The PDK used here is IHP SG13G2 with a modified .lib file: the timing, capacitance and power values were changed, while the .lef, .gds and wire RC files are unchanged. All results below are for the modified .lib, and differ from what the original PDK gives.

### src/rtl/cevero_dvfs_pkg.sv
// cevero_dvfs_pkg
// Shared definitions for the DVFS controller / actuator pair: sequencer
// state encoding and the voltage-code / frequency widths carried on the
// DVFS control interface.
package cevero_dvfs_pkg;

    localparam int VOLT_W = 3;
    localparam int FREQ_W = 32;

    typedef enum logic [2:0] {
        IDLE,
        VUP,
        FUP,
        FDN,
        VDN,
        FONLY,
        DONE
    } dvfs_state_e;

endpackage

### src/rtl/cevero_dvfs_vreg_hs.sv
// cevero_dvfs_vreg_hs
// Request/ack handshake with the voltage regulator, bounded by a timeout.
// Shared by the voltage-up and voltage-down legs of the sequencer.
//   i_clk, i_rst : clock, async active-high reset
//   i_start      : one-cycle strobe, raises the request and clears the timer
//   i_ack        : regulator acknowledge, only looked at while o_req=1
//   o_req        : request to the regulator, held until ack or timeout
//   o_ack_ok     : ack accepted this cycle (request drops on the next edge)
//   o_tmo        : last waiting cycle passed without ack
module cevero_dvfs_vreg_hs #(
    parameter int VregTimeout = 64,
    parameter int CntW        = 7
) (
    input  logic i_clk,
    input  logic i_rst,
    input  logic i_start,
    input  logic i_ack,
    output logic o_req,
    output logic o_ack_ok,
    output logic o_tmo
);

    logic            r_req;
    logic [CntW-1:0] r_cnt;

    // Ack has priority over expiry when both land on the last cycle.
    assign o_ack_ok = r_req & i_ack;
    assign o_tmo    = r_req & ~i_ack & (r_cnt == CntW'(VregTimeout - 1));
    assign o_req    = r_req;

    always_ff @(posedge i_clk or posedge i_rst) begin
        if (i_rst) begin
            r_req <= 1'b0;
            r_cnt <= '0;
        end else if (i_start) begin
            r_req <= 1'b1;
            r_cnt <= '0;
        end else if (r_req) begin
            if (o_ack_ok || o_tmo) r_req <= 1'b0;
            else                   r_cnt <= r_cnt + 1'b1;
        end
    end

endmodule

### src/rtl/cevero_dvfs_actuator.sv
// cevero_dvfs_actuator
// Applies the DVFS controller's requested operating point in a safe order:
// raising voltage goes voltage -> frequency, lowering goes frequency ->
// voltage, so the clock never runs faster than the applied supply allows.
//   clk_i, rst_i   : clock, async active-high reset
//   req_voltage_i  : requested voltage code (level)
//   req_freq_i     : requested frequency (level)
//   vreg_ack_i     : regulator reached target
//   vdd_sel_o      : voltage code to regulator
//   vreg_req_o     : regulator change request
//   freq_o         : applied frequency
//   freq_upd_o     : one-cycle pulse when freq_o changes
//   busy_o         : sequence in progress
//   done_o         : one-cycle pulse on successful completion
//   timeout_o      : one-cycle pulse on regulator timeout
module cevero_dvfs_actuator
    import cevero_dvfs_pkg::*;
#(
    parameter int MinVoltage   = 0,
    parameter int MaxVoltage   = 5,
    parameter int MinFreq      = 10,
    parameter int MaxFreq      = 100,
    parameter int ResetVoltage = 5,
    parameter int ResetFreq    = 100,
    parameter int VregTimeout  = 64,
    parameter int FreqSettle   = 8
) (
    input  logic              clk_i,
    input  logic              rst_i,
    input  logic [VOLT_W-1:0] req_voltage_i,
    input  logic [FREQ_W-1:0] req_freq_i,
    input  logic              vreg_ack_i,
    output logic [VOLT_W-1:0] vdd_sel_o,
    output logic              vreg_req_o,
    output logic [FREQ_W-1:0] freq_o,
    output logic              freq_upd_o,
    output logic              busy_o,
    output logic              done_o,
    output logic              timeout_o
);

    localparam int CntW = $clog2((VregTimeout > FreqSettle) ? VregTimeout : FreqSettle) + 1;

    dvfs_state_e       r_state, w_next;
    logic [VOLT_W-1:0] r_tv, r_v_applied, r_vdd;
    logic [FREQ_W-1:0] r_tf, r_freq;
    logic              r_upd, r_tmo;
    logic [CntW-1:0]   r_settle;

    logic [VOLT_W-1:0] w_tgt_v, w_new_v;
    logic [FREQ_W-1:0] w_tgt_f, w_new_f;
    logic              w_latch, w_hs_start, w_freq_load, w_revert, w_apply_v;
    logic              w_settle_end, w_ack_ok, w_tmo;

    // Clamp the live request into the legal window (compared wide and signed
    // so a zero lower bound does not degenerate into a constant compare).
    always_comb begin
        w_tgt_v = req_voltage_i;
        if (longint'({{(64-VOLT_W){1'b0}}, req_voltage_i}) < longint'(MinVoltage))
            w_tgt_v = VOLT_W'(MinVoltage);
        else if (longint'({{(64-VOLT_W){1'b0}}, req_voltage_i}) > longint'(MaxVoltage))
            w_tgt_v = VOLT_W'(MaxVoltage);

        w_tgt_f = req_freq_i;
        if (longint'({{(64-FREQ_W){1'b0}}, req_freq_i}) < longint'(MinFreq))
            w_tgt_f = FREQ_W'(MinFreq);
        else if (longint'({{(64-FREQ_W){1'b0}}, req_freq_i}) > longint'(MaxFreq))
            w_tgt_f = FREQ_W'(MaxFreq);
    end

    // Leaving IDLE uses the live target, later legs use the latched copy.
    assign w_new_v      = (r_state == IDLE) ? w_tgt_v : r_tv;
    assign w_new_f      = (r_state == IDLE) ? w_tgt_f : r_tf;
    assign w_settle_end = (r_settle == CntW'(FreqSettle - 1));

    cevero_dvfs_vreg_hs #(
        .VregTimeout (VregTimeout),
        .CntW        (CntW)
    ) u_vreg_hs (
        .i_clk    (clk_i),
        .i_rst    (rst_i),
        .i_start  (w_hs_start),
        .i_ack    (vreg_ack_i),
        .o_req    (vreg_req_o),
        .o_ack_ok (w_ack_ok),
        .o_tmo    (w_tmo)
    );

    always_ff @(posedge clk_i or posedge rst_i) begin
        if (rst_i) r_state <= IDLE;
        else       r_state <= w_next;
    end

    always_comb begin
        w_next      = r_state;
        w_latch     = 1'b0;
        w_hs_start  = 1'b0;
        w_freq_load = 1'b0;
        w_revert    = 1'b0;
        w_apply_v   = 1'b0;
        case (r_state)
            IDLE: begin
                if (w_tgt_v > r_v_applied) begin
                    w_next     = VUP;
                    w_latch    = 1'b1;
                    w_hs_start = 1'b1;
                end else if (w_tgt_v < r_v_applied) begin
                    w_next      = FDN;
                    w_latch     = 1'b1;
                    w_freq_load = 1'b1;
                end else if (w_tgt_f != r_freq) begin
                    w_next      = FONLY;
                    w_latch     = 1'b1;
                    w_freq_load = 1'b1;
                end
            end
            VUP: begin
                if (w_ack_ok) begin
                    w_next      = FUP;
                    w_apply_v   = 1'b1;
                    w_freq_load = 1'b1;
                end else if (w_tmo) begin
                    w_next   = IDLE;
                    w_revert = 1'b1;
                end
            end
            FUP, FONLY: if (w_settle_end) w_next = DONE;
            FDN: begin
                if (w_settle_end) begin
                    w_next     = VDN;
                    w_hs_start = 1'b1;
                end
            end
            VDN: begin
                if (w_ack_ok) begin
                    w_next    = DONE;
                    w_apply_v = 1'b1;
                end else if (w_tmo) begin
                    // Lowered frequency stays in place: it is safe at either voltage.
                    w_next   = IDLE;
                    w_revert = 1'b1;
                end
            end
            DONE:    w_next = IDLE;
            default: w_next = IDLE;
        endcase
    end

    always_ff @(posedge clk_i or posedge rst_i) begin
        if (rst_i) begin
            r_tv        <= VOLT_W'(ResetVoltage);
            r_tf        <= FREQ_W'(ResetFreq);
            r_v_applied <= VOLT_W'(ResetVoltage);
            r_vdd       <= VOLT_W'(ResetVoltage);
            r_freq      <= FREQ_W'(ResetFreq);
            r_upd       <= 1'b0;
            r_tmo       <= 1'b0;
            r_settle    <= '0;
        end else begin
            r_upd <= 1'b0;
            r_tmo <= 1'b0;
            if (w_latch) begin
                r_tv <= w_tgt_v;
                r_tf <= w_tgt_f;
            end
            if (w_hs_start) r_vdd <= w_new_v;
            if (w_revert) begin
                r_vdd <= r_v_applied;
                r_tmo <= 1'b1;
            end
            if (w_apply_v) r_v_applied <= r_tv;
            // Settle wait runs even when the frequency did not actually move.
            if (w_freq_load) begin
                r_freq   <= w_new_f;
                r_upd    <= (w_new_f != r_freq);
                r_settle <= '0;
            end else if (r_state == FUP || r_state == FDN || r_state == FONLY) begin
                r_settle <= r_settle + 1'b1;
            end
        end
    end

    assign vdd_sel_o  = r_vdd;
    assign freq_o     = r_freq;
    assign freq_upd_o = r_upd;
    assign timeout_o  = r_tmo;
    assign busy_o     = (r_state != IDLE);
    assign done_o     = (r_state == DONE);

endmodule

### config.mk
export PLATFORM = ihp-sg13g2
export DESIGN_NAME = cevero_dvfs_actuator
export DESIGN_NICKNAME = d
export VERILOG_FILES = /design/src/rtl/cevero_dvfs_pkg.sv /design/src/rtl/cevero_dvfs_vreg_hs.sv /design/src/rtl/cevero_dvfs_actuator.sv
export SDC_FILE = /design/constraint.sdc
export NUM_CORES = 1
export LEC_CHECK = 0
export BUFFER_PORTS_ARGS = -buffer_cell sg13g2_buf_1
export CAP_MARGIN = 20
export CELL_PAD_IN_SITES_DETAIL_PLACEMENT = 1
export CELL_PAD_IN_SITES_GLOBAL_PLACEMENT = 1
export CORE_ASPECT_RATIO = 1.75
export CORE_MARGIN = 20
export CORE_UTILIZATION = 44
export CTS_CLUSTER_SIZE = 4
export DETAILED_ROUTE_END_ITERATION = 16
export LIB_FILES = /design/modified/sg13g2_stdcell_typ_1p20V_25C.lib
export PLACE_DENSITY_LB_ADDON = 0.1
export SLEW_MARGIN = 15
export SYNTH_ARGS = -nofsm -noshare
export SYNTH_HDL_FRONTEND = slang
export SYNTH_SLANG_ARGS = --single-unit
export TNS_END_PERCENT = 1
### constraint.sdc
create_clock -name clk_i -period 5.06 [get_ports clk_i]
set_clock_uncertainty 0.2 [all_clocks]
set_input_delay 0.506 -clock clk_i [delete_from_list [all_inputs] [get_ports clk_i]]
set_output_delay 0.506 -clock clk_i [all_outputs]
set_load 0.01 [all_outputs]
### ihp-sg13g2_excerpts/config.mk
# Some lines of ihp-sg13g2/config.mk
# The design's config.mk overrides what is set with ?=.
export DONT_USE_CELLS += \
sg13g2_lgcp_1 \
sg13g2_sighold \
sg13g2_slgcp_1 \
sg13g2_dfrbp_2
export CORE_MARGIN ?= 17.5
export PLACE_DENSITY ?= 0.65
export MIN_ROUTING_LAYER    ?= Metal2
export MAX_ROUTING_LAYER    ?= Metal5
### ihp-sg13g2_excerpts/tech.lef
# Some lines of ihp-sg13g2/lef/sg13g2_tech.lef
LAYER Metal1
  TYPE ROUTING ;
  DIRECTION HORIZONTAL ;
  PITCH 0.42 ;
  WIDTH 0.16 ;
END Metal1
LAYER Metal2
  TYPE ROUTING ;
  DIRECTION VERTICAL ;
  PITCH 0.48 ;
  WIDTH 0.20 ;
END Metal2
LAYER Metal3
  TYPE ROUTING ;
  DIRECTION HORIZONTAL ;
  PITCH 0.42 ;
  WIDTH 0.20 ;
END Metal3
LAYER Metal4
  TYPE ROUTING ;
  DIRECTION VERTICAL ;
  PITCH 0.48 ;
  WIDTH 0.20 ;
END Metal4
LAYER Metal5
  TYPE ROUTING ;
  DIRECTION HORIZONTAL ;
  PITCH 0.42 ;
  WIDTH 0.20 ;
END Metal5
# Some lines of ihp-sg13g2/lef/sg13g2_stdcell.lef
SITE CoreSite
  CLASS CORE ;
  SIZE 0.48 BY 3.78 ;
END CoreSite
### ihp-sg13g2_excerpts/setRC.tcl
# Some lines of ihp-sg13g2/setRC.tcl
# kohm/um and pF/um, for estimates until the routed wires are extracted.
set_layer_rc -layer Metal2 -resistance 2.53519E-03 -capacitance 1.69121E-04
set_layer_rc -layer Metal3 -resistance 1.54329E-03 -capacitance 1.82832E-04
set_layer_rc -layer Metal4 -resistance 6.31424E-04 -capacitance 1.66454E-04
set_layer_rc -layer Metal5 -resistance 6.84051E-04 -capacitance 8.57431E-05
set_wire_rc -signal -resistance 2.07259E-03 -capacitance 1.73072E-04
set_wire_rc -clock -resistance 2.48603E-03 -capacitance 1.44812E-04
### ihp-sg13g2_excerpts/modified/cells.lib
/* modified .lib (not the original values) */
/* An excerpt, not the whole library; the values are the modified ones that the flow read. It holds,
   for a selection of cell families, the type with the most instances after synthesis (run 1). It
   also covers part of the worst setup path after layout (run 1). Some of that path's arcs have
   their delay table, with only the index points near the path's slews and loads. Of an arc's
   conditions, only those that set its delay on the path are kept. The other tables are samples, cut
   to their first index points. Other cells, attributes and tables are omitted. */
/* /design/modified/sg13g2_stdcell_typ_1p20V_25C.lib (modified) */
library (sg13g2_stdcell_typ_1p20V_25C) {
  delay_model : table_lookup;
  capacitive_load_unit (1,pf);
  leakage_power_unit : "1pW";
  time_unit : "1ns";
  voltage_unit : "1V";
  input_threshold_pct_fall : 50;
  input_threshold_pct_rise : 50;
  nom_voltage : 1.2;
  output_threshold_pct_fall : 50;
  output_threshold_pct_rise : 50;
  slew_lower_threshold_pct_fall : 20;
  slew_lower_threshold_pct_rise : 20;
  slew_upper_threshold_pct_fall : 80;
  slew_upper_threshold_pct_rise : 80;
  power_lut_template (POWER_7x7ds1) {
    variable_1 : input_transition_time;
    variable_2 : total_output_net_capacitance;
  }
  lu_table_template (TIMING_DELAY_7x7ds1) {
    variable_1 : input_net_transition;
    variable_2 : total_output_net_capacitance;
  }
  power_lut_template (passive_POWER_7x1ds1) {
    variable_1 : input_transition_time;
  }
  cell (sg13g2_a21o_1) {
    area : 12.7008;
    pin (X) {
      direction : "output";
      function : "((A1*A2)+B1)";
      max_capacitance : 0.3;
      timing () {
        related_pin : "B1";
        timing_sense : positive_unate;
        timing_type : combinational;
        when : "(A1 * !A2)";
        cell_fall (TIMING_DELAY_7x7ds1) {
          index_1 ("0.174, 0.3294");
          index_2 ("0.001, 0.0234, 0.039");
          values ( \
            "0.144696, 0.210535, 0.24663", \
            "0.17898, 0.247134, 0.28351" \
          );
        }
      }
    }
    pin (A1) {
      direction : "input";
      capacitance : 0.00206536;
    }
    pin (A2) {
      direction : "input";
      capacitance : 0.00213358;
    }
    pin (B1) {
      direction : "input";
      capacitance : 0.00200004;
    }
  }
  cell (sg13g2_a21oi_1) {
    area : 9.072;
    cell_leakage_power : 46.9356;
    pin (Y) {
      direction : "output";
      function : "!((A1*A2)+B1)";
      max_capacitance : 0.3;
    }
    pin (A1) {
      direction : "input";
      capacitance : 0.00229058;
    }
    pin (A2) {
      direction : "input";
      capacitance : 0.00231761;
    }
    pin (B1) {
      direction : "input";
      capacitance : 0.0021875;
    }
  }
  cell (sg13g2_and3_1) {
    area : 12.7008;
    cell_leakage_power : 105.597;
    pin (X) {
      direction : "output";
      function : "(A*B*C)";
      max_capacitance : 0.3;
    }
    pin (A) {
      direction : "input";
      capacitance : 0.00230751;
    }
    pin (B) {
      direction : "input";
      capacitance : 0.00228811;
    }
    pin (C) {
      direction : "input";
      capacitance : 0.00229546;
    }
  }
  cell (sg13g2_and4_1) {
    area : 14.5152;
    pin (X) {
      direction : "output";
      function : "(A*B*C*D)";
      max_capacitance : 0.3;
      timing () {
        related_pin : "D";
        timing_sense : positive_unate;
        timing_type : combinational;
        cell_rise (TIMING_DELAY_7x7ds1) {
          index_1 ("0.0966, 0.174");
          index_2 ("0.0234, 0.039, 0.0648");
          values ( \
            "0.245831, 0.290323, 0.361397", \
            "0.266974, 0.311455, 0.382567" \
          );
        }
      }
    }
    pin (A) {
      direction : "input";
      capacitance : 0.00215649;
    }
    pin (B) {
      direction : "input";
      capacitance : 0.00227117;
    }
    pin (C) {
      direction : "input";
      capacitance : 0.00226698;
    }
    pin (D) {
      direction : "input";
      capacitance : 0.00227423;
    }
  }
  cell (sg13g2_buf_1) {
    area : 7.2576;
    cell_leakage_power : 47.4363;
    pin (X) {
      direction : "output";
      function : "A";
      max_capacitance : 0.3;
      timing () {
        related_pin : "A";
        timing_sense : positive_unate;
        timing_type : combinational;
        cell_rise (TIMING_DELAY_7x7ds1) {
          index_1 ("0.0186, 0.0966, 0.174, 0.3294, 0.6408");
          index_2 ("0.0234, 0.039, 0.0648, 0.108");
          values ( \
            "0.092252, 0.127113, 0.184655, 0.280775", \
            "0.119382, 0.1543, 0.211752, 0.308019", \
            "0.136623, 0.171474, 0.229023, 0.325162", \
            "0.162163, 0.196949, 0.254238, 0.350263", \
            "0.199206, 0.233694, 0.29091, 0.386578" \
          );
        }
      }
    }
    pin (A) {
      direction : "input";
      capacitance : 0.00224076;
    }
  }
  cell (sg13g2_dfrbpq_1) {
    area : 48.9888;
    cell_leakage_power : 245.048;
    pin (Q) {
      direction : "output";
      function : "IQ";
      max_capacitance : 0.3;
      timing () {
        related_pin : "CLK";
        timing_sense : non_unate;
        timing_type : rising_edge;
        cell_rise (TIMING_DELAY_7x7ds1) {
          index_1 ("0.0186, 0.0966, 0.174");
          index_2 ("0.001, 0.0234, 0.039");
          values ( \
            "0.161001, 0.228203, 0.272818", \
            "0.199699, 0.267493, 0.312228", \
            "0.226139, 0.293807, 0.338531" \
          );
        }
      }
    }
    pin (CLK) {
      direction : "input";
      capacitance : 0.00310204;
      internal_power () {
        rise_power (passive_POWER_7x1ds1) {
          index_1 ("0.0186, 0.0966");
          values ( \
            "0.0203261, 0.0196153" \
          );
        }
      }
    }
    pin (D) {
      direction : "input";
      capacitance : 0.00158997;
    }
    pin (RESET_B) {
      direction : "input";
      capacitance : 0.00569706;
    }
    ff (IQ,IQN) {
      clear : "RESET_B'";
      clocked_on : "CLK";
      next_state : "D";
    }
  }
  cell (sg13g2_inv_1) {
    area : 5.4432;
    cell_leakage_power : 24.5712;
    pin (Y) {
      direction : "output";
      function : "!(A)";
      max_capacitance : 0.3;
      timing () {
        related_pin : "A";
        timing_sense : negative_unate;
        timing_type : combinational;
        cell_rise (TIMING_DELAY_7x7ds1) {
          index_1 ("0.0186, 0.0966, 0.174");
          index_2 ("0.001, 0.0234, 0.039");
          values ( \
            "0.0160405, 0.0662196, 0.0999469", \
            "0.0310701, 0.0993556, 0.134427", \
            "0.0385783, 0.125603, 0.164765" \
          );
        }
      }
    }
    pin (A) {
      direction : "input";
      capacitance : 0.00306817;
    }
  }
  cell (sg13g2_mux2_1) {
    area : 18.144;
    cell_leakage_power : 100.999;
    pin (X) {
      direction : "output";
      function : "(!S*A0)+(S*A1)";
      max_capacitance : 0.3;
      timing () {
        related_pin : "A0";
        timing_sense : positive_unate;
        timing_type : combinational;
        cell_rise (TIMING_DELAY_7x7ds1) {
          index_1 ("0.0186, 0.0966, 0.174");
          index_2 ("0.001, 0.0234");
          values ( \
            "0.113533, 0.215019", \
            "0.164568, 0.266532", \
            "0.199297, 0.302544" \
          );
        }
      }
    }
    pin (A0) {
      direction : "input";
      capacitance : 0.00233566;
    }
    pin (A1) {
      direction : "input";
      capacitance : 0.00242307;
    }
    pin (S) {
      direction : "input";
      capacitance : 0.00424226;
    }
  }
  cell (sg13g2_nand2_1) {
    area : 7.2576;
    pin (Y) {
      direction : "output";
      function : "!(A*B)";
      max_capacitance : 0.3;
      timing () {
        related_pin : "A";
        timing_sense : negative_unate;
        timing_type : combinational;
        cell_fall (TIMING_DELAY_7x7ds1) {
          index_1 ("0.0966, 0.174, 0.3294");
          index_2 ("0.0234, 0.039, 0.0648");
          values ( \
            "0.246743, 0.342964, 0.50002", \
            "0.299785, 0.402583, 0.562339", \
            "0.383161, 0.503757, 0.678682" \
          );
        }
      }
    }
    pin (A) {
      direction : "input";
      capacitance : 0.0031168;
    }
    pin (B) {
      direction : "input";
      capacitance : 0.00321637;
    }
  }
  cell (sg13g2_nand4_1) {
    area : 10.8864;
    cell_leakage_power : 60.4374;
    pin (Y) {
      direction : "output";
      function : "!(A*B*C*D)";
      max_capacitance : 0.3;
      internal_power () {
        related_pin : "D";
        rise_power (POWER_7x7ds1) {
          index_1 ("0.0186, 0.0966");
          index_2 ("0.001, 0.0234");
          values ( \
            "0.00424578, 0.00417758", \
            "0.00387796, 0.00402624" \
          );
        }
      }
    }
    pin (A) {
      direction : "input";
      capacitance : 0.00310071;
    }
    pin (B) {
      direction : "input";
      capacitance : 0.00325117;
    }
    pin (C) {
      direction : "input";
      capacitance : 0.0032714;
    }
    pin (D) {
      direction : "input";
      capacitance : 0.00323929;
    }
  }
  cell (sg13g2_nor2_1) {
    area : 7.2576;
    cell_leakage_power : 54.7295;
    pin (Y) {
      direction : "output";
      function : "!(A+B)";
      max_capacitance : 0.3;
    }
    pin (A) {
      direction : "input";
      capacitance : 0.00234132;
    }
    pin (B) {
      direction : "input";
      capacitance : 0.00224768;
    }
  }
  cell (sg13g2_nor4_2) {
    area : 21.7728;
    pin (Y) {
      direction : "output";
      function : "!(A+B+C+D)";
      max_capacitance : 0.6;
      timing () {
        related_pin : "A";
        timing_sense : negative_unate;
        timing_type : combinational;
        cell_rise (TIMING_DELAY_7x7ds1) {
          index_1 ("0.0186, 0.0966, 0.174");
          index_2 ("0.001, 0.0468");
          values ( \
            "0.0989716, 0.343641", \
            "0.121627, 0.366787", \
            "0.136449, 0.384172" \
          );
        }
      }
    }
    pin (A) {
      direction : "input";
      capacitance : 0.00443434;
    }
    pin (B) {
      direction : "input";
      capacitance : 0.00440221;
    }
    pin (C) {
      direction : "input";
      capacitance : 0.00436749;
    }
    pin (D) {
      direction : "input";
      capacitance : 0.00426116;
    }
  }
  cell (sg13g2_o21ai_1) {
    area : 9.072;
    cell_leakage_power : 86.1152;
    pin (Y) {
      direction : "output";
      function : "!((A1+A2)*B1)";
      max_capacitance : 0.3;
      timing () {
        related_pin : "A1";
        timing_sense : negative_unate;
        timing_type : combinational;
        cell_rise (TIMING_DELAY_7x7ds1) {
          index_1 ("0.0186, 0.0966");
          index_2 ("0.001, 0.0234");
          values ( \
            "0.0935781, 0.313078", \
            "0.133488, 0.358445" \
          );
        }
      }
      internal_power () {
        related_pin : "B1";
        rise_power (POWER_7x7ds1) {
          index_1 ("0.0186, 0.0966, 0.174");
          index_2 ("0.001, 0.0234, 0.039");
          values ( \
            "0.00181245, 0.00236207, 0.00235391", \
            "0.00164831, 0.00210947, 0.00215118", \
            "0.001807, 0.00195466, 0.00210059" \
          );
        }
      }
    }
    pin (A1) {
      direction : "input";
      capacitance : 0.00306811;
    }
    pin (A2) {
      direction : "input";
      capacitance : 0.00303995;
    }
    pin (B1) {
      direction : "input";
      capacitance : 0.00292076;
    }
  }
  cell (sg13g2_or3_1) {
    area : 12.7008;
    cell_leakage_power : 99.9769;
    pin (X) {
      direction : "output";
      function : "(A+B+C)";
      max_capacitance : 0.3;
      timing () {
        related_pin : "A";
        timing_sense : positive_unate;
        timing_type : combinational;
        cell_rise (TIMING_DELAY_7x7ds1) {
          index_1 ("0.0186, 0.0966, 0.174");
          index_2 ("0.001, 0.0234");
          values ( \
            "0.0658475, 0.134841", \
            "0.107551, 0.176947", \
            "0.135904, 0.206413" \
          );
        }
      }
    }
    pin (A) {
      direction : "input";
      capacitance : 0.00285365;
    }
    pin (B) {
      direction : "input";
      capacitance : 0.00278039;
    }
    pin (C) {
      direction : "input";
      capacitance : 0.00264339;
    }
  }
  cell (sg13g2_tielo) {
    area : 7.2576;
    cell_leakage_power : 37.0227;
    pin (L_LO) {
      direction : "output";
      function : "0";
    }
  }
  cell (sg13g2_xnor2_1) {
    area : 14.5152;
    cell_leakage_power : 132.442;
    pin (Y) {
      direction : "output";
      function : "!(A^B)";
      max_capacitance : 0.3;
      timing () {
        related_pin : "A";
        timing_sense : non_unate;
        timing_type : combinational;
        cell_rise (TIMING_DELAY_7x7ds1) {
          index_1 ("0.0186, 0.0966, 0.174");
          index_2 ("0.001, 0.0234");
          values ( \
            "0.0739787, 0.253524", \
            "0.111435, 0.297273", \
            "0.134704, 0.335059" \
          );
        }
      }
    }
    pin (A) {
      direction : "input";
      capacitance : 0.00494718;
    }
    pin (B) {
      direction : "input";
      capacitance : 0.00447771;
    }
  }
}
# results with the modified .lib
The excerpt's cells in the synthesized netlist (run 1)

Instances and area:

| library cell                  | number | area of all instances (µm²) |
|---|---|---|
| dfrbpq_1                      | 44     | 2155.5 |
| o21ai_1                       | 40     | 362.9 |
| buf_1                         | 39     | 283.0 |
| nand4_1                       | 35     | 381.0 |
| nor2_1                        | 26     | 188.7 |
| nand2_1                       | 23     | 166.9 |
| a21oi_1                       | 18     | 163.3 |
| inv_1                         | 17     | 92.5 |
| xnor2_1                       | 12     | 174.2 |
| a21o_1                        | 12     | 152.4 |
| and3_1                        | 9      | 114.3 |
| mux2_1                        | 8      | 145.2 |
| nor4_2                        | 5      | 108.9 |
| or3_1                         | 5      | 63.5 |
| and4_1                        | 3      | 43.5 |
| tielo                         | 1      | 7.3 |
| types not in the excerpt (20) | 163    | 1812.1 |
| total                         | 460    | 6415.3 |

Cell delays on the worst setup path of the routed design (run 1)

Loads are pin plus wire capacitance. Wire resistance can move a delay away from a plain table lookup.

Path kind: input-to-reg
Input arrival: 0.5060 ns

Arcs:

| library cell | arc     | edge in and out | wire delay to the input (ns) | input transition (ns) | output load (pF) | cell delay (ns) | arrival at the output (ns) |
|---|---|---|---|---|---|---|---|
| buf_1        | A -> X  | fall -> fall    | 0.0001                       | 0.0002                | 0.0050           | 0.0437          | 0.5498 |
| nor4_2       | A -> Y  | fall -> rise    | 0.0000                       | 0.0195                | 0.0109           | 0.1523          | 0.7021 |
| and4_1       | D -> X  | rise -> rise    | 0.0002                       | 0.1319                | 0.0338           | 0.2846          | 0.9869 |
| nand2_1      | A -> Y  | rise -> fall    | 0.0008                       | 0.1501                | 0.0281           | 0.3134          | 1.3010 |
| a21o_1       | B1 -> X | fall -> fall    | 0.0002                       | 0.2671                | 0.0047           | 0.1762          | 1.4774 |
| a221oi_1     | A1 -> Y | fall -> rise    | 0.0000                       | 0.0376                | 0.0298           | 0.3671          | 1.8446 |
| buf_1        | A -> X  | rise -> rise    | 0.0004                       | 0.4192                | 0.0341           | 0.1965          | 2.0415 |
| buf_1        | A -> X  | rise -> rise    | 0.0005                       | 0.1172                | 0.0404           | 0.1616          | 2.2036 |
| nand4_1      | D -> Y  | rise -> fall    | 0.0003                       | 0.1360                | 0.0075           | 0.2552          | 2.4591 |
| nand3_1      | B -> Y  | fall -> rise    | 0.0001                       | 0.2106                | 0.0020           | 0.1218          | 2.5810 |

Arrival time: 2.5810 ns
Data required time: 4.8598 ns
Setup slack: 2.2788 ns

# results with the modified .lib
==> summary by stage, run 1 <==
Outcome
The flow ran to the end, and the final reports show no timing, DRC or antenna violations.

Cells and area
The number of antenna repair diodes is 0. Summing all flip-flop and latch instances after layout gives about 2200 um2. After filler insertion, the fill cell instance count of the layout stands at between 1k and 1.5k.

The area growth from synthesis to final layout is 5.57%. In the final design database the tool counted 556 nets. The total area of multi-input combinational cells is 3460 um2. The most common cell after layout, fill and taps aside is sg13g2_buf_1. The library cells used most frequently in the layout, excluding fill and tap cells, are 109 x sg13g2_buf_1, 44 x sg13g2_dfrbpq_1, 40 x sg13g2_o21ai_1. The fraction of layout cells with a size suffix above 1 is 4.04%.

Floorplanning
The number of tap cells inserted is 0. In this run the vertical extent of the chip is 200 um. The initial standard-cell utilization of the core is between 40 and 50%. The row count is between 40 and 50.

The number of ports placed on the die boundary is between 70 and 80. The die covers about 26000 um2. After floorplanning, the core was sized to cover approximately 14000 um2. The overall die width is 131 um.

Yosys
The combined area of all synthesized cells is around 6400 um2. sg13g2_dfrbpq_1 takes more of the synthesized area than any other cell. Yosys attributes the largest share of cell area to sg13g2_dfrbpq_1 34%, sg13g2_nand4_1 5.9%, sg13g2_o21ai_1 5.7%, sg13g2_buf_1 4.4%, sg13g2_nand3_1 4.0%. The total of flip-flops plus latches after synthesis is between 40 and 50. The sequential fraction of the synthesis area is about a third. After technology mapping, the gate count stands at 460. The netlist uses 36 different library cells.

The number of warnings printed during yosys synthesis is 1. A synthesized cell averages between 10 and 15 um2. The fraction of post-synthesis cell area in the top cell type by area is between 30% and 40%.

Route
The via count of the routed design is 3496. After detailed routing, the average wire length per cell comes to 31.8 um. After detailed routing, the number of remaining DRC violations is 0. The number of nets with antenna violations after detailed routing is 0. Summed over all layers, the routed wires come to between 15000 and 20000 um. Before antenna repair, the detailed router went through 4 iterations. The detailed router's first-iteration violation count is 177.

The mean number of vias per cell is 6.72.

Timing
The tightest hold path in the finished design has a slack of 100 ps. The hold violation count in the final report was 0. Setup total negative slack on the finished layout was measured at 0 ps. Timing would allow up to roughly 360 MHz. The post-route clock period utilization is roughly 55%.

Measured against its own limit, the worst slew margin works out to between 70 and 80%. At the pin with the least slew margin, the transition time is between 500 and 600 ps. The shortest clock period the worst path allows after layout is ~2800 ps. Setup violations remaining at the end of the flow were counted as 0. The max-slew violation count came to 0.

Setup repair after global routing left no endpoint under its margin. The max-fanout violation count was 0.

Worst setup path
Measured in cells, the most critical reg-to-reg path has a length of 9. The endpoint required time on the critical path is ~4900 ps. The critical path startpoint category is an input port. Of all nets on the critical path, the largest fanout is 8. The category of the worst setup path capture point is a register. The most critical setup path has its startpoint at req_freq_i[20]. The critical path endpoint is r_tf[2]$_DFFE_PP1P_. Data on the critical path arrives at its endpoint at approximately 2600 ps. The critical setup path kind is input port to register. The source of the worst register-to-register timing path is r_v_applied[0]$_DFFE_PP1P_. The worst register-to-register path has a setup slack of about 2700 ps. The end of the worst register-to-register path is r_tf[2]$_DFFE_PP1P_.

GRT
Global routing finished with a remaining overflow of 0. The overall global routing resource usage is roughly 8.7%. The first-pass GRT wire length is 24700 um.

The via count of the first global-routing pass was roughly 3.4k. Entering global routing, the biggest net connects 9 pins. The number of antenna violations at the first check in global routing is 0.

Clock tree
The number of sinks on the clock net is 44. The number of hold buffers added after CTS was 0. The setup fix buffers added after clock tree synthesis is 0.

In this run the clock root is driven by a sg13g2_buf_8. Clock latency on the worst-skew pair, taken at its later pin, is between 100 and 150 ps. In this run, post-CTS repair resized a total of 0 instances.

The CTS tree is done. The clock buffer count from CTS is 9. Clock-pin slew was measured on the worst setup and hold paths at roughly 30 ps. The maximum root-to-sink buffer count is 2.

The total number of H-tree levels is 3.

Pwr
The total power divided by cell area is between 300 and 400 nW/um2. The worst-case IR drop observed on VDD is about 2.8 mV. The analysis attributes to cell leakage a power of around 0.26 uW.

Min path
The tightest min-delay check is of the register to register type.

Placement
In this run the tool buffered the top-level ports with a little over 70 buffer cells. The half-perimeter wire length after detailed placement is 13600 um. The last weighted congestion value of the routability-driven placer is 0.692.

Run
The tool flagged a number of max-cap violations equal to 0.
## flip-flops by register name, summed over array words and instances, names as in the netlist
signal           count
vdd_sel_o            3
r_settle             7
r_state              3
u_vreg_hs.r_cnt      7
freq_upd_o           1
timeout_o            1
freq_o               8
r_tf                 7
r_tv                 3
r_v_applied          3
u_vreg_hs.o_req      1
## kinds of logic (layout without fill, tap and decap cells)
logic type | count (synthesis) | in the layout | share of synthesized area [%]
xor gates and xnor gates | 24 | 24 | 5.43
and+or+nand+nor | 210 | 210 | 32.0
DFF | 44 | 44 | 33.6
muxes | 8 | 8 | 2.26
AOI/OAI and AO/OA | 89 | 89 | 14.2
buffers and inverters | 84 | 139 | 12.4
other | 1 | 6 | 0.113
## critical path, stage by stage
cell and delay, ps:
sg13g2_buf_1 40, sg13g2_nor4_2 150, sg13g2_and4_1 280, sg13g2_nand2_1 310
sg13g2_a21o_1 180, sg13g2_a221oi_1 370, sg13g2_buf_1 200, sg13g2_buf_1 160
sg13g2_nand4_1 260, sg13g2_nand3_1 120
## metrics by stage
step                      cells  setup slack [ps]  util [%]  power [uW]  cell area [um2]
final                       520              2280      48.2        2100             6770
after global routing        520              2100      48.2        2180             6770
after CTS                   520              2270      48.2        2100             6770
after detailed placement    507              2140      46.5        1770             6540
after global placement      507              2170      46.5        1760             6540
after floorplan             465              2950         -        1730             6450
## final cells by class
| cell class | count | share of cell area (%) |
|---|---|---|
| multi-input cells | 331 | 51.0 |
| repair buffers | 109 | 11.7 |
| inverters | 17 | 1.37 |
| flip-flops and latches | 44 | 31.8 |
| clock buffers | 9 | 3.13 |
| clock inverters | 4 | 0.321 |
| tie cells | 6 | 0.643 |
## cell usage after synthesis
cell type / n
sg13g2_nor4_1: 8
sg13g2_inv_1: 17
sg13g2_nand3_1: 28
sg13g2_buf_8: 3
sg13g2_buf_4: 16
sg13g2_a21oi_1: 18
sg13g2_nor3_1: 25
sg13g2_a22oi_1: 12
sg13g2_nor4_2: 5
sg13g2_buf_2: 8
sg13g2_buf_16: 1
sg13g2_a221oi_1: 5
sg13g2_nand2_1: 23
sg13g2_dfrbpq_1: 44
sg13g2_nor2_2: 2
sg13g2_and2_1: 7
sg13g2_nor3_2: 1
sg13g2_nor2_1: 26
sg13g2_tielo: 1
sg13g2_nand4_1: 35
sg13g2_or3_1: 5
sg13g2_nand2b_1: 9
sg13g2_buf_1: 39
sg13g2_xor2_1: 12
sg13g2_xnor2_1: 12
sg13g2_a21o_1: 12
sg13g2_nand3b_1: 2
sg13g2_nand2_2: 2
sg13g2_or2_1: 2
sg13g2_nor2b_1: 17
sg13g2_or4_1: 1
sg13g2_mux2_1: 8
sg13g2_and3_1: 9
sg13g2_and4_1: 3
sg13g2_o21ai_1: 40
sg13g2_a21oi_2: 2
## power by group
group          internal (uW)  switching, uW  total (uW)
sequential              1100           56.9        1160
clock                    231           97.7         329
combinational            282            329         612
total                   1620            484        2100
## routing by layer
layer   vias up  wire length [um]  track usage (%)  share of wire [%]
Metal1     1763                 -                -                  -
Metal2     1654              9830             26.1                 59
Metal3       77              6090             10.6                 37
Metal4        2               607            0.109                3.7
Metal5        -                 2                0              0.012
## how the worst min path moves through the flow
stage | start | to | slack (ps) | depth (start not counted)
6_report | u_vreg_hs.r_cnt[5]$_DFFE_PP0P_ | u_vreg_hs.r_cnt[5]$_DFFE_PP0P_ | 100 | 2
5_1_grt | u_vreg_hs.r_cnt[6]$_DFFE_PP0P_ | u_vreg_hs.r_cnt[6]$_DFFE_PP0P_ | 120 | 2
4_1_cts | u_vreg_hs.r_cnt[6]$_DFFE_PP0P_ | u_vreg_hs.r_cnt[6]$_DFFE_PP0P_ | 100 | 2
3_5_place_dp | u_vreg_hs.r_cnt[6]$_DFFE_PP0P_ | u_vreg_hs.r_cnt[6]$_DFFE_PP0P_ | 100 | 2
3_3_place_gp | u_vreg_hs.r_cnt[6]$_DFFE_PP0P_ | u_vreg_hs.r_cnt[6]$_DFFE_PP0P_ | 80 | 2
2_1_floorplan | u_vreg_hs.r_cnt[6]$_DFFE_PP0P_ | u_vreg_hs.r_cnt[6]$_DFFE_PP0P_ | 60 | 2
Power figures use the tool's default switching activity.
==> inputs of run 2 (changes only) <==
--- a/config.mk
+++ b/config.mk
@@ -5,13 +5,14 @@
 export SDC_FILE = /design/constraint.sdc
 export NUM_CORES = 1
 export LEC_CHECK = 0
+export ABC_AREA = 1
 export BUFFER_PORTS_ARGS = -buffer_cell sg13g2_buf_1
 export CAP_MARGIN = 20
 export CELL_PAD_IN_SITES_DETAIL_PLACEMENT = 1
 export CELL_PAD_IN_SITES_GLOBAL_PLACEMENT = 1
 export CORE_ASPECT_RATIO = 1.75
 export CORE_MARGIN = 20
-export CORE_UTILIZATION = 44
+export CORE_UTILIZATION = 34
 export CTS_CLUSTER_SIZE = 4
 export DETAILED_ROUTE_END_ITERATION = 16
 export LIB_FILES = /design/modified/sg13g2_stdcell_typ_1p20V_25C.lib
==> constraint.sdc (replaced) <==
create_clock -name clk_i -period 2.4 [get_ports clk_i]
set_clock_uncertainty 0.2 [all_clocks]
set_input_delay 0.24 -clock clk_i [delete_from_list [all_inputs] [get_ports clk_i]]
set_output_delay 0.24 -clock clk_i [all_outputs]
set_load 0.01 [all_outputs]
# results with the modified .lib
==> run 2 against run 1 <==
Die area rose by 8.5%. Non-clock buffer count decreased by 18. Synthesized cell count rose by 3.5%. Area after synthesis fell by 14%. Core utilization shrank 8.3 points. Final cell count increased by 6.5%. Cell area is 8.1% lower. Register-to-register slack worse by 2100 ps. Worst setup slack lost 1700 ps. Sequential share of layout area rose by 2.8 points. Combinational power increased by 110%.
==> summary by stage, run 2 <==
Outcome
The run finished with clean final reports.

Worst setup path
The worst setup path is of the input port to register kind. The highest fanout seen on the critical path came to 8 (unchanged). The worst setup path is captured at a register.

The data arrival time of the critical path is 1650 ps (-930 ps). The critical path startpoint category is an input port. The endpoint required time on the critical path was 2180 ps (-2680 ps).

Route
The sum of Metal3 wire segment lengths after detailed routing is 4940 um (-19%). The mean number of vias per cell was 5.34 (-21%). The post-detailed-route wirelength per cell is 23.6 um (-26%). The routed wire length came to 13100 um (-21%). The length of the first detailed-routing pass in iterations came to 4 (unchanged).

The Metal4 layer wire length in the routed design was 238 um (-61%). The residual DRC count was 0 (unchanged). The number of nets with antenna violations after detailed routing is 0 (unchanged). The via count of the routed design was 2957 (-15%). The Metal2 wire length was 7900 um (-20%). The detailed router's first-iteration violation count is 161 (-9.0%).

Timing
The post-route clock period utilization is 77.7%. The max-slew violation count is 0 (unchanged). The worst slew margin relative to its limit is 82.2% (+2.8 points). The hold violation count in the final report came to 0 (unchanged).

The final worst slack is 536 ps (-1740 ps). The sum of negative setup slack was 0 ps (unchanged). The final setup violation count came to 0 (unchanged). The highest attainable clock frequency is around 540 MHz. The max-fanout violation count came to 0 (unchanged). For the finished layout, the period the worst path requires is around 1900 ps.

The transition time of the tightest slew-check pin is 445 ps (-69.7 ps). Setup repair after global routing left no endpoint under its margin.

GRT
The total grt overflow is 0 (unchanged). The via count of the first global-routing pass came to 3034 (-11%). The first-pass GRT wire length is 20200 um (-18%). The maximum number of pins on one net before global-route repair was 9 (unchanged). The number of antenna violations at the first check in global routing is 0 (unchanged). The overall global routing resource usage is 6.53% (-2.1 points).

Yosys
The number of warnings printed during yosys synthesis is 1 (unchanged). The average instance area after synthesis is 11.6 um2 (-17%). For this run, the leading register cell type out of synthesis is sg13g2_dfrbpq_1. Counting instances in the post-synthesis netlist gives the leading cell types as 141 x sg13g2_nor2_1, 112 x sg13g2_inv_1, 55 x sg13g2_nor3_1, 44 x sg13g2_dfrbpq_1, 28 x sg13g2_buf_1. In the post-synthesis netlist, the cell with the most instances is sg13g2_nor2_1. The number of standard cells after synthesis came to 476 (+3.5%). The cell taking the most area after synthesis is sg13g2_dfrbpq_1. The total of flip-flops plus latches after synthesis was 44 (unchanged). The combined area of all synthesized cells is 5530 um2 (-14%). The sequential fraction of the synthesis area came to 39.0% (+5.4 points). After synthesis, the cell types taking the most area are sg13g2_dfrbpq_1 39%, sg13g2_nor2_1 19%, sg13g2_inv_1 11%, sg13g2_nor3_1 9.0%, sg13g2_nor2_2 4.1%. The fraction of post-synthesis cell area in the top cell type by area is 39.0% (+5.4 points).

The distinct cell type count of the synthesized netlist is 22 (-39%).

Cells and area
The post-layout net count came to 590 (+6.1%). The flip-flop count of the largest register, all copies and words added is 8 (unchanged). The area growth from synthesis to final layout is 12.6%. The fraction of layout cells with a size suffix above 1 is 6.68% (+2.6 points).

The number of antenna repair diodes is 0 (unchanged). Leaving out fill and tap cells, the most frequent cells in the layout are 141 x sg13g2_nor2_1, 116 x sg13g2_inv_1, 91 x sg13g2_buf_1. The library cell used most frequently in the layout, excluding fill and tap cells, is sg13g2_nor2_1.

The final-layout fill cell count was 1258 (+20%).

Min path
The worst hold path class is register to register.

Pwr
The internal power summed over all cells is 3810 uW (+140%). The total power divided by cell area is 770 nW/um2 (+150%). The clock group share of total power is 14.4% (-1.3 points). The combinational power share came to 27.2% (-1.9 points).

The net switching component of the power is 980 uW (+100%). The switching portion of total power came to 20.5% (-2.6 points). The relative contribution of sequential cells to total power is 58.3% (+3.1 points). The maximum resistive drop on vdd is 4.07 mV (+46%).

The leakage component of the power is 0.337 uW (+27%).

Clock tree
The setup fix buffers added after clock tree synthesis was 0 (unchanged). The CTS clock-pin slew for the worst setup and hold paths is 20 ps (about the same). The count of hold-fix buffers inserted at cts is 0 (unchanged). The clock buffer count from CTS is 9 (unchanged). The clock latency reported for the late side of the worst-skew pair is 140 ps (about the same). The master cell of the clock root buffer is sg13g2_buf_8. The maximum root-to-sink buffer count came to 2 (unchanged). The number of sinks on the clock net came to 44 (unchanged). TritonCTS built the clock tree. The post-CTS resize count came to 0 (unchanged). The total number of H-tree levels is 3 (unchanged).

Floorplanning
The overall die height is 209 um (+4.5%). The die area is 28500 um2 (+8.5%). The row count was 43 (+4.9%).

The overall die width is 136 um (+3.9%). The core outline area is 15600 um2 (+11%). The number of tap cells inserted is 0 (unchanged).

The number of ports placed on the die boundary came to 78 (unchanged). The initial standard-cell utilization of the core is 35.4% (-10 points).

Placement
The port buffer count is 71 (unchanged). The worst setup timing slack at the placement stage was 388 ps (-1750 ps). The last weighted congestion value of the routability-driven placer is 0.574 (-17%).

The half-perimeter wire length after detailed placement was 11100 um (-18%).

Run
The max-capacitance violation count was 0 (unchanged).
==> run 2: kinds of logic after synthesis <==
group           after synthesis  synth area share [%]
compound gates               20                  3.77
xor+xnor                      2                 0.525
buf+inv                     143                  15.3
flops                        44                  39.0
mux                           1                 0.328
other cells                   1                 0.131
simple gates                265                  40.9
==> run 2: worst paths after layout <==
path                                                start                        endpoint  slack, ps  cells past startpoint
setup / recovery                            req_freq_i[6]         r_settle[4]$_DFFE_PP0P_        540                     24
hold / removal             u_vreg_hs.r_cnt[5]$_DFFE_PP0P_  u_vreg_hs.r_cnt[5]$_DFFE_PP0P_         90                      2
setup reg to reg               r_v_applied[1]$_DFFE_PP0P_  u_vreg_hs.r_cnt[5]$_DFFE_PP0P_        620                     11
hold reg to reg            u_vreg_hs.r_cnt[5]$_DFFE_PP0P_  u_vreg_hs.r_cnt[5]$_DFFE_PP0P_         90                      2
max in group asynchronous                           rst_i      r_v_applied[2]$_DFFE_PP1P_       1370                      4
min in group asynchronous                           rst_i          freq_o[12]$_DFFE_PP0P_        200                      2
==> run 2: final cells by class <==
type	count	area (um2)	share of cell area, %
timing repair buffer	91	660	10.6
tie	6	43.5	0.700
multi-input combinational	288	2520	40.5
sequential	44	2160	34.6
clock inverter	4	21.8	0.350
clock buffer	9	212	3.41
inverter	112	610	9.80
==> run 2: worst max-delay path, stage by stage <==
cell	delay, ps
sg13g2_buf_1	70
sg13g2_inv_1	30
sg13g2_nor2_2	40
sg13g2_inv_1	30
sg13g2_nor2_2	40
sg13g2_inv_1	30
sg13g2_nor2_2	40
sg13g2_inv_1	30
sg13g2_nor2_2	30
sg13g2_inv_1	20
sg13g2_nor3_1	70
sg13g2_nor2_1	80
sg13g2_buf_1	120
sg13g2_nor2_2	80
sg13g2_inv_1	40
sg13g2_nor2_2	40
sg13g2_nor2_1	40
sg13g2_nor3_2	60
sg13g2_inv_1	30
sg13g2_nor3_2	80
sg13g2_nor2_2	60
sg13g2_buf_1	100
sg13g2_buf_1	110
sg13g2_nor4_1	120
==> run 2: per-layer routing <==
layer	share of wire (%)	GRT usage [%]	vias up
Metal5	0	0	-
Metal4	1.8	0	0
Metal3	38	8.32	34
Metal2	60	19.0	1317
Metal1	-	-	1606
==> run 2: power by group through the flow <==
stage | clock network (uW) | registers, uW | logic (uW)
2_1_floorplan | 0 | 2770 | 934
3_3_place_gp | 0 | 2810 | 1300
3_5_place_dp | 0 | 2810 | 1320
4_1_cts | 706 | 2800 | 1330
5_1_grt | 734 | 2830 | 1480
6_report | 691 | 2790 | 1300
==> run 2: stage by stage <==
stage	area [um2]	hold slack, ps	total power [uW]	std cells	util, %
2_1_floorplan	5560	60.9	3710	481	-
3_3_place_gp	5990	75.4	4110	541	38.4
3_5_place_dp	5990	86.8	4130	541	38.4
4_1_cts	6220	93.8	4840	554	39.9
5_1_grt	6220	107	5040	554	39.9
6_report	6220	87.8	4790	554	39.9
==> inputs of run 3 (changes only) <==
--- a/config.mk
+++ b/config.mk
@@ -5,14 +5,14 @@
 export SDC_FILE = /design/constraint.sdc
 export NUM_CORES = 1
 export LEC_CHECK = 0
-export ABC_AREA = 1
+export ABC_AREA = 0
 export BUFFER_PORTS_ARGS = -buffer_cell sg13g2_buf_1
 export CAP_MARGIN = 20
 export CELL_PAD_IN_SITES_DETAIL_PLACEMENT = 1
 export CELL_PAD_IN_SITES_GLOBAL_PLACEMENT = 1
 export CORE_ASPECT_RATIO = 1.75
 export CORE_MARGIN = 20
-export CORE_UTILIZATION = 34
+export CORE_UTILIZATION = 37
 export CTS_CLUSTER_SIZE = 4
 export DETAILED_ROUTE_END_ITERATION = 16
 export LIB_FILES = /design/modified/sg13g2_stdcell_typ_1p20V_25C.lib
==> constraint.sdc (replaced) <==
create_clock -name clk_i -period 1.7 [get_ports clk_i]
set_clock_uncertainty 0.2 [all_clocks]
set_input_delay 0.17 -clock clk_i [delete_from_list [all_inputs] [get_ports clk_i]]
set_output_delay 0.17 -clock clk_i [all_outputs]
set_load 0.01 [all_outputs]
# results with the modified .lib
==> run 3 against run 2 <==
The flow now finishes with violations (setup timing). Clock power increased by 43%. First-iteration DRC count rose by 36%. Sequential cell count is the same. Sequential share of layout area fell by 7.3 points. Core utilization grew 6.9 points. Combinational power grew 100%. Worst setup slack worse by 720 ps. Die area increased by 5.0%. Via count up 35%. Final cell count increased by 17%. Sequential power grew 23%.
==> summary by stage, run 3 (synthesized netlist as in run 1, its figures left out) <==
Timing
The post-route clock period utilization is 111%. The worst path in the final design needs a cycle of around 1900 ps, including I/O delays and setup. The worst-case hold slack is 80.3 ps (-7.52 ps).

The sum of negative setup slack was -2780 ps (-2780 ps). The highest attainable clock frequency is around 530 MHz. The final worst slack is -183 ps (-719 ps). The final setup violation count is 31 (+31).

Setup repair after global routing could not meet its margin everywhere. The max-fanout violation count is 0 (unchanged). The transition time of the tightest slew-check pin is 297 ps (-148 ps). The max-slew violation count is 0 (unchanged). The worst slew margin relative to its limit is 88.2% (+5.9 points). The hold violation count in the final report is 0 (unchanged).

Pwr
The maximum resistive drop on vdd is 7.98 mV (+96%). The leakage component of the power is 0.327 uW (-3.1%). The total power divided by cell area came to 888 nW/um2 (+15%).

Route
The routed wire length is 18400 um (+41%). The length of the first detailed-routing pass in iterations was 4 (unchanged). The mean number of vias per cell is 6.16 (+15%). The post-detailed-route wirelength per cell is 28.4 um (+20%). The number of nets with antenna violations after detailed routing is 0 (unchanged).

The detailed router's first-iteration violation count came to 219 (+36%). The via count of the routed design was 3987 (+35%). The residual DRC count came to 0 (unchanged).

Floorplanning
The initial standard-cell utilization of the core is 38.0% (+2.5 points). The row count is 45 (+4.7%). The core outline area was 16900 um2 (+8.3%). The die area was 29900 um2 (+5.0%). The number of ports placed on the die boundary is 78 (unchanged).

The overall die height is 214 um (+2.7%). The overall die width is 140 um (+2.3%). The number of tap cells inserted is 0 (unchanged).

Worst setup path
The category of the worst setup path capture point is a register. The highest fanout seen on the critical path came to 6 (-2). The critical setup path kind is register to register. The data arrival time of the critical path is 1690 ps (+40 ps). The endpoint required time on the critical path came to 1510 ps (-670 ps).

The worst setup path is launched from a register.

Run
The max-capacitance violation count is 0 (unchanged).

Outcome
The checks that failed: setup timing. The run finished, with violations left.

Clock tree
The clock buffer count from CTS was 9 (unchanged). The clock latency reported for the late side of the worst-skew pair is 140 ps (about the same). The CTS clock-pin slew for the worst setup and hold paths is 20 ps (about the same).

The number of sinks on the clock net is 44 (unchanged). The master cell of the clock root buffer is sg13g2_buf_8. The CTS tree is done. The total number of H-tree levels is 3 (unchanged). The maximum root-to-sink buffer count was 2 (unchanged). The count of hold-fix buffers inserted at cts is 0 (unchanged).

Cells and area
The fraction of layout cells with a size suffix above 1 is 10.5% (+3.8 points). The total area of multi-input combinational cells was 3470 um2 (+38%). The post-layout net count is 683 (+16%). The count of non-filler cells in the finished layout came to 647 (+17%).

The flip-flop count of the largest register, all copies and words added is 8 (unchanged). The sequential cell area is 2160 um2 (about the same). The number of antenna repair diodes is 0 (unchanged). The final-layout fill cell count is 1289 (+2.5%). The area growth from synthesis to final layout is 23.2%. The utilization after layout is 46.8% (+6.9 points). In the layout the commonest cells are 195 x sg13g2_buf_1, 43 x sg13g2_dfrbpq_1, 40 x sg13g2_o21ai_1. Leaving out fill and tap cells, the most frequent cell in the layout is sg13g2_buf_1.

GRT
The maximum number of pins on one net before global-route repair is 9 (unchanged). The overall global routing resource usage is 8.51% (+2.0 points). The first-pass GRT wire length was 28000 um (+38%). The number of antenna violations at the first check in global routing was 0 (unchanged).

The total grt overflow is 0 (unchanged). The via count of the first global-routing pass is 3926 (+29%).

Placement
The placed cell count is 625 (+16%). The half-perimeter wire length after detailed placement is 15400 um (+39%). The port buffer count was 71 (unchanged). The last weighted congestion value of the routability-driven placer was 0.634 (+11%). The worst setup timing slack at the placement stage is -372 ps (-760 ps).

Min path
The path class of the tightest hold or removal check is input port to async pin.
==> run 3: changes by cell type in the layout (fill, tap and decap cells not counted), sizes merged, moves of 28 or more <==
cell   delta
nor3     -36
inv      -95
o21ai    +40
nand3    +28
nand4    +35
buf     +145
nor2    -134
==> run 3: repair_timing <==
action                                  4_1_cts  5_1_grt
resized for setup                            12       11
setup buffers                                 4        5
endpoints found under the setup margin       33       39
gates cloned                                  0        0
pin swaps                                    21       17
==> run 3: per-layer routing <==
metal | vias to the layer above | wire length (um) | global-route usage [%]
Metal5 | - | 0 | 0
Metal2 | 1845 | 11300 | 26.3
Metal4 | 0 | 889 | 0.252
Metal1 | 2018 | - | -
Metal3 | 124 | 6170 | 9.79
==> run 3: final cells by class <==
cell class | instances | area share, %
Multi-Input combinational cell | 331 | 43.9
Sequential cell | 44 | 27.3
Timing Repair Buffer | 236 | 24.1
Clock buffer | 9 | 2.69
Inverter | 17 | 1.17
Tie cell | 6 | 0.551
Clock inverter | 4 | 0.276
==> run 3: final timing paths <==
path | start | to | slack (ps) | cells past startpoint
hold reg to reg | u_vreg_hs.r_cnt[6]$_DFFE_PP0P_ | u_vreg_hs.r_cnt[6]$_DFFE_PP0P_ | 80 | 2
hold / removal | rst_i | u_vreg_hs.r_cnt[4]$_DFFE_PP0P_ | 80 | 2
min in group clk_i | u_vreg_hs.r_cnt[6]$_DFFE_PP0P_ | u_vreg_hs.r_cnt[6]$_DFFE_PP0P_ | 80 | 2
setup / recovery | r_v_applied[0]$_DFFE_PP1P_ | vdd_sel_o[1]$_DFFE_PP0P_ | -180 | 11
setup reg to reg | r_v_applied[0]$_DFFE_PP1P_ | vdd_sel_o[1]$_DFFE_PP0P_ | -180 | 11
max in group asynchronous | rst_i | freq_o[5]$_DFFE_PP1P_ | 810 | 4
==> run 3: worst max-delay path: stages, from the launching register on <==
cell,delay [ps]
sg13g2_dfrbpq_2,200
sg13g2_or3_1,140
sg13g2_buf_1,60
sg13g2_buf_1,50
sg13g2_buf_1,50
sg13g2_nand4_1,50
sg13g2_buf_1,80
sg13g2_nand4_1,200
sg13g2_or3_1,180
sg13g2_a21oi_2,100
sg13g2_mux2_1,260
sg13g2_mux2_1,180
==> run 3: per-stage QoR <==
stage,power (uW),cell area (um2)
3_3_place_gp,5800,7500
4_1_cts,6930,7830
2_1_floorplan,5170,6460
5_1_grt,7300,7900
6_report,7010,7900
3_5_place_dp,5860,7500
==> run 3: power breakdown <==
part           total [uW]  switching, uW  internal, uW
logic                2600           1130          1470
registers            3430            141          3280
clock network         985            297           688
total                7010           1570          5440
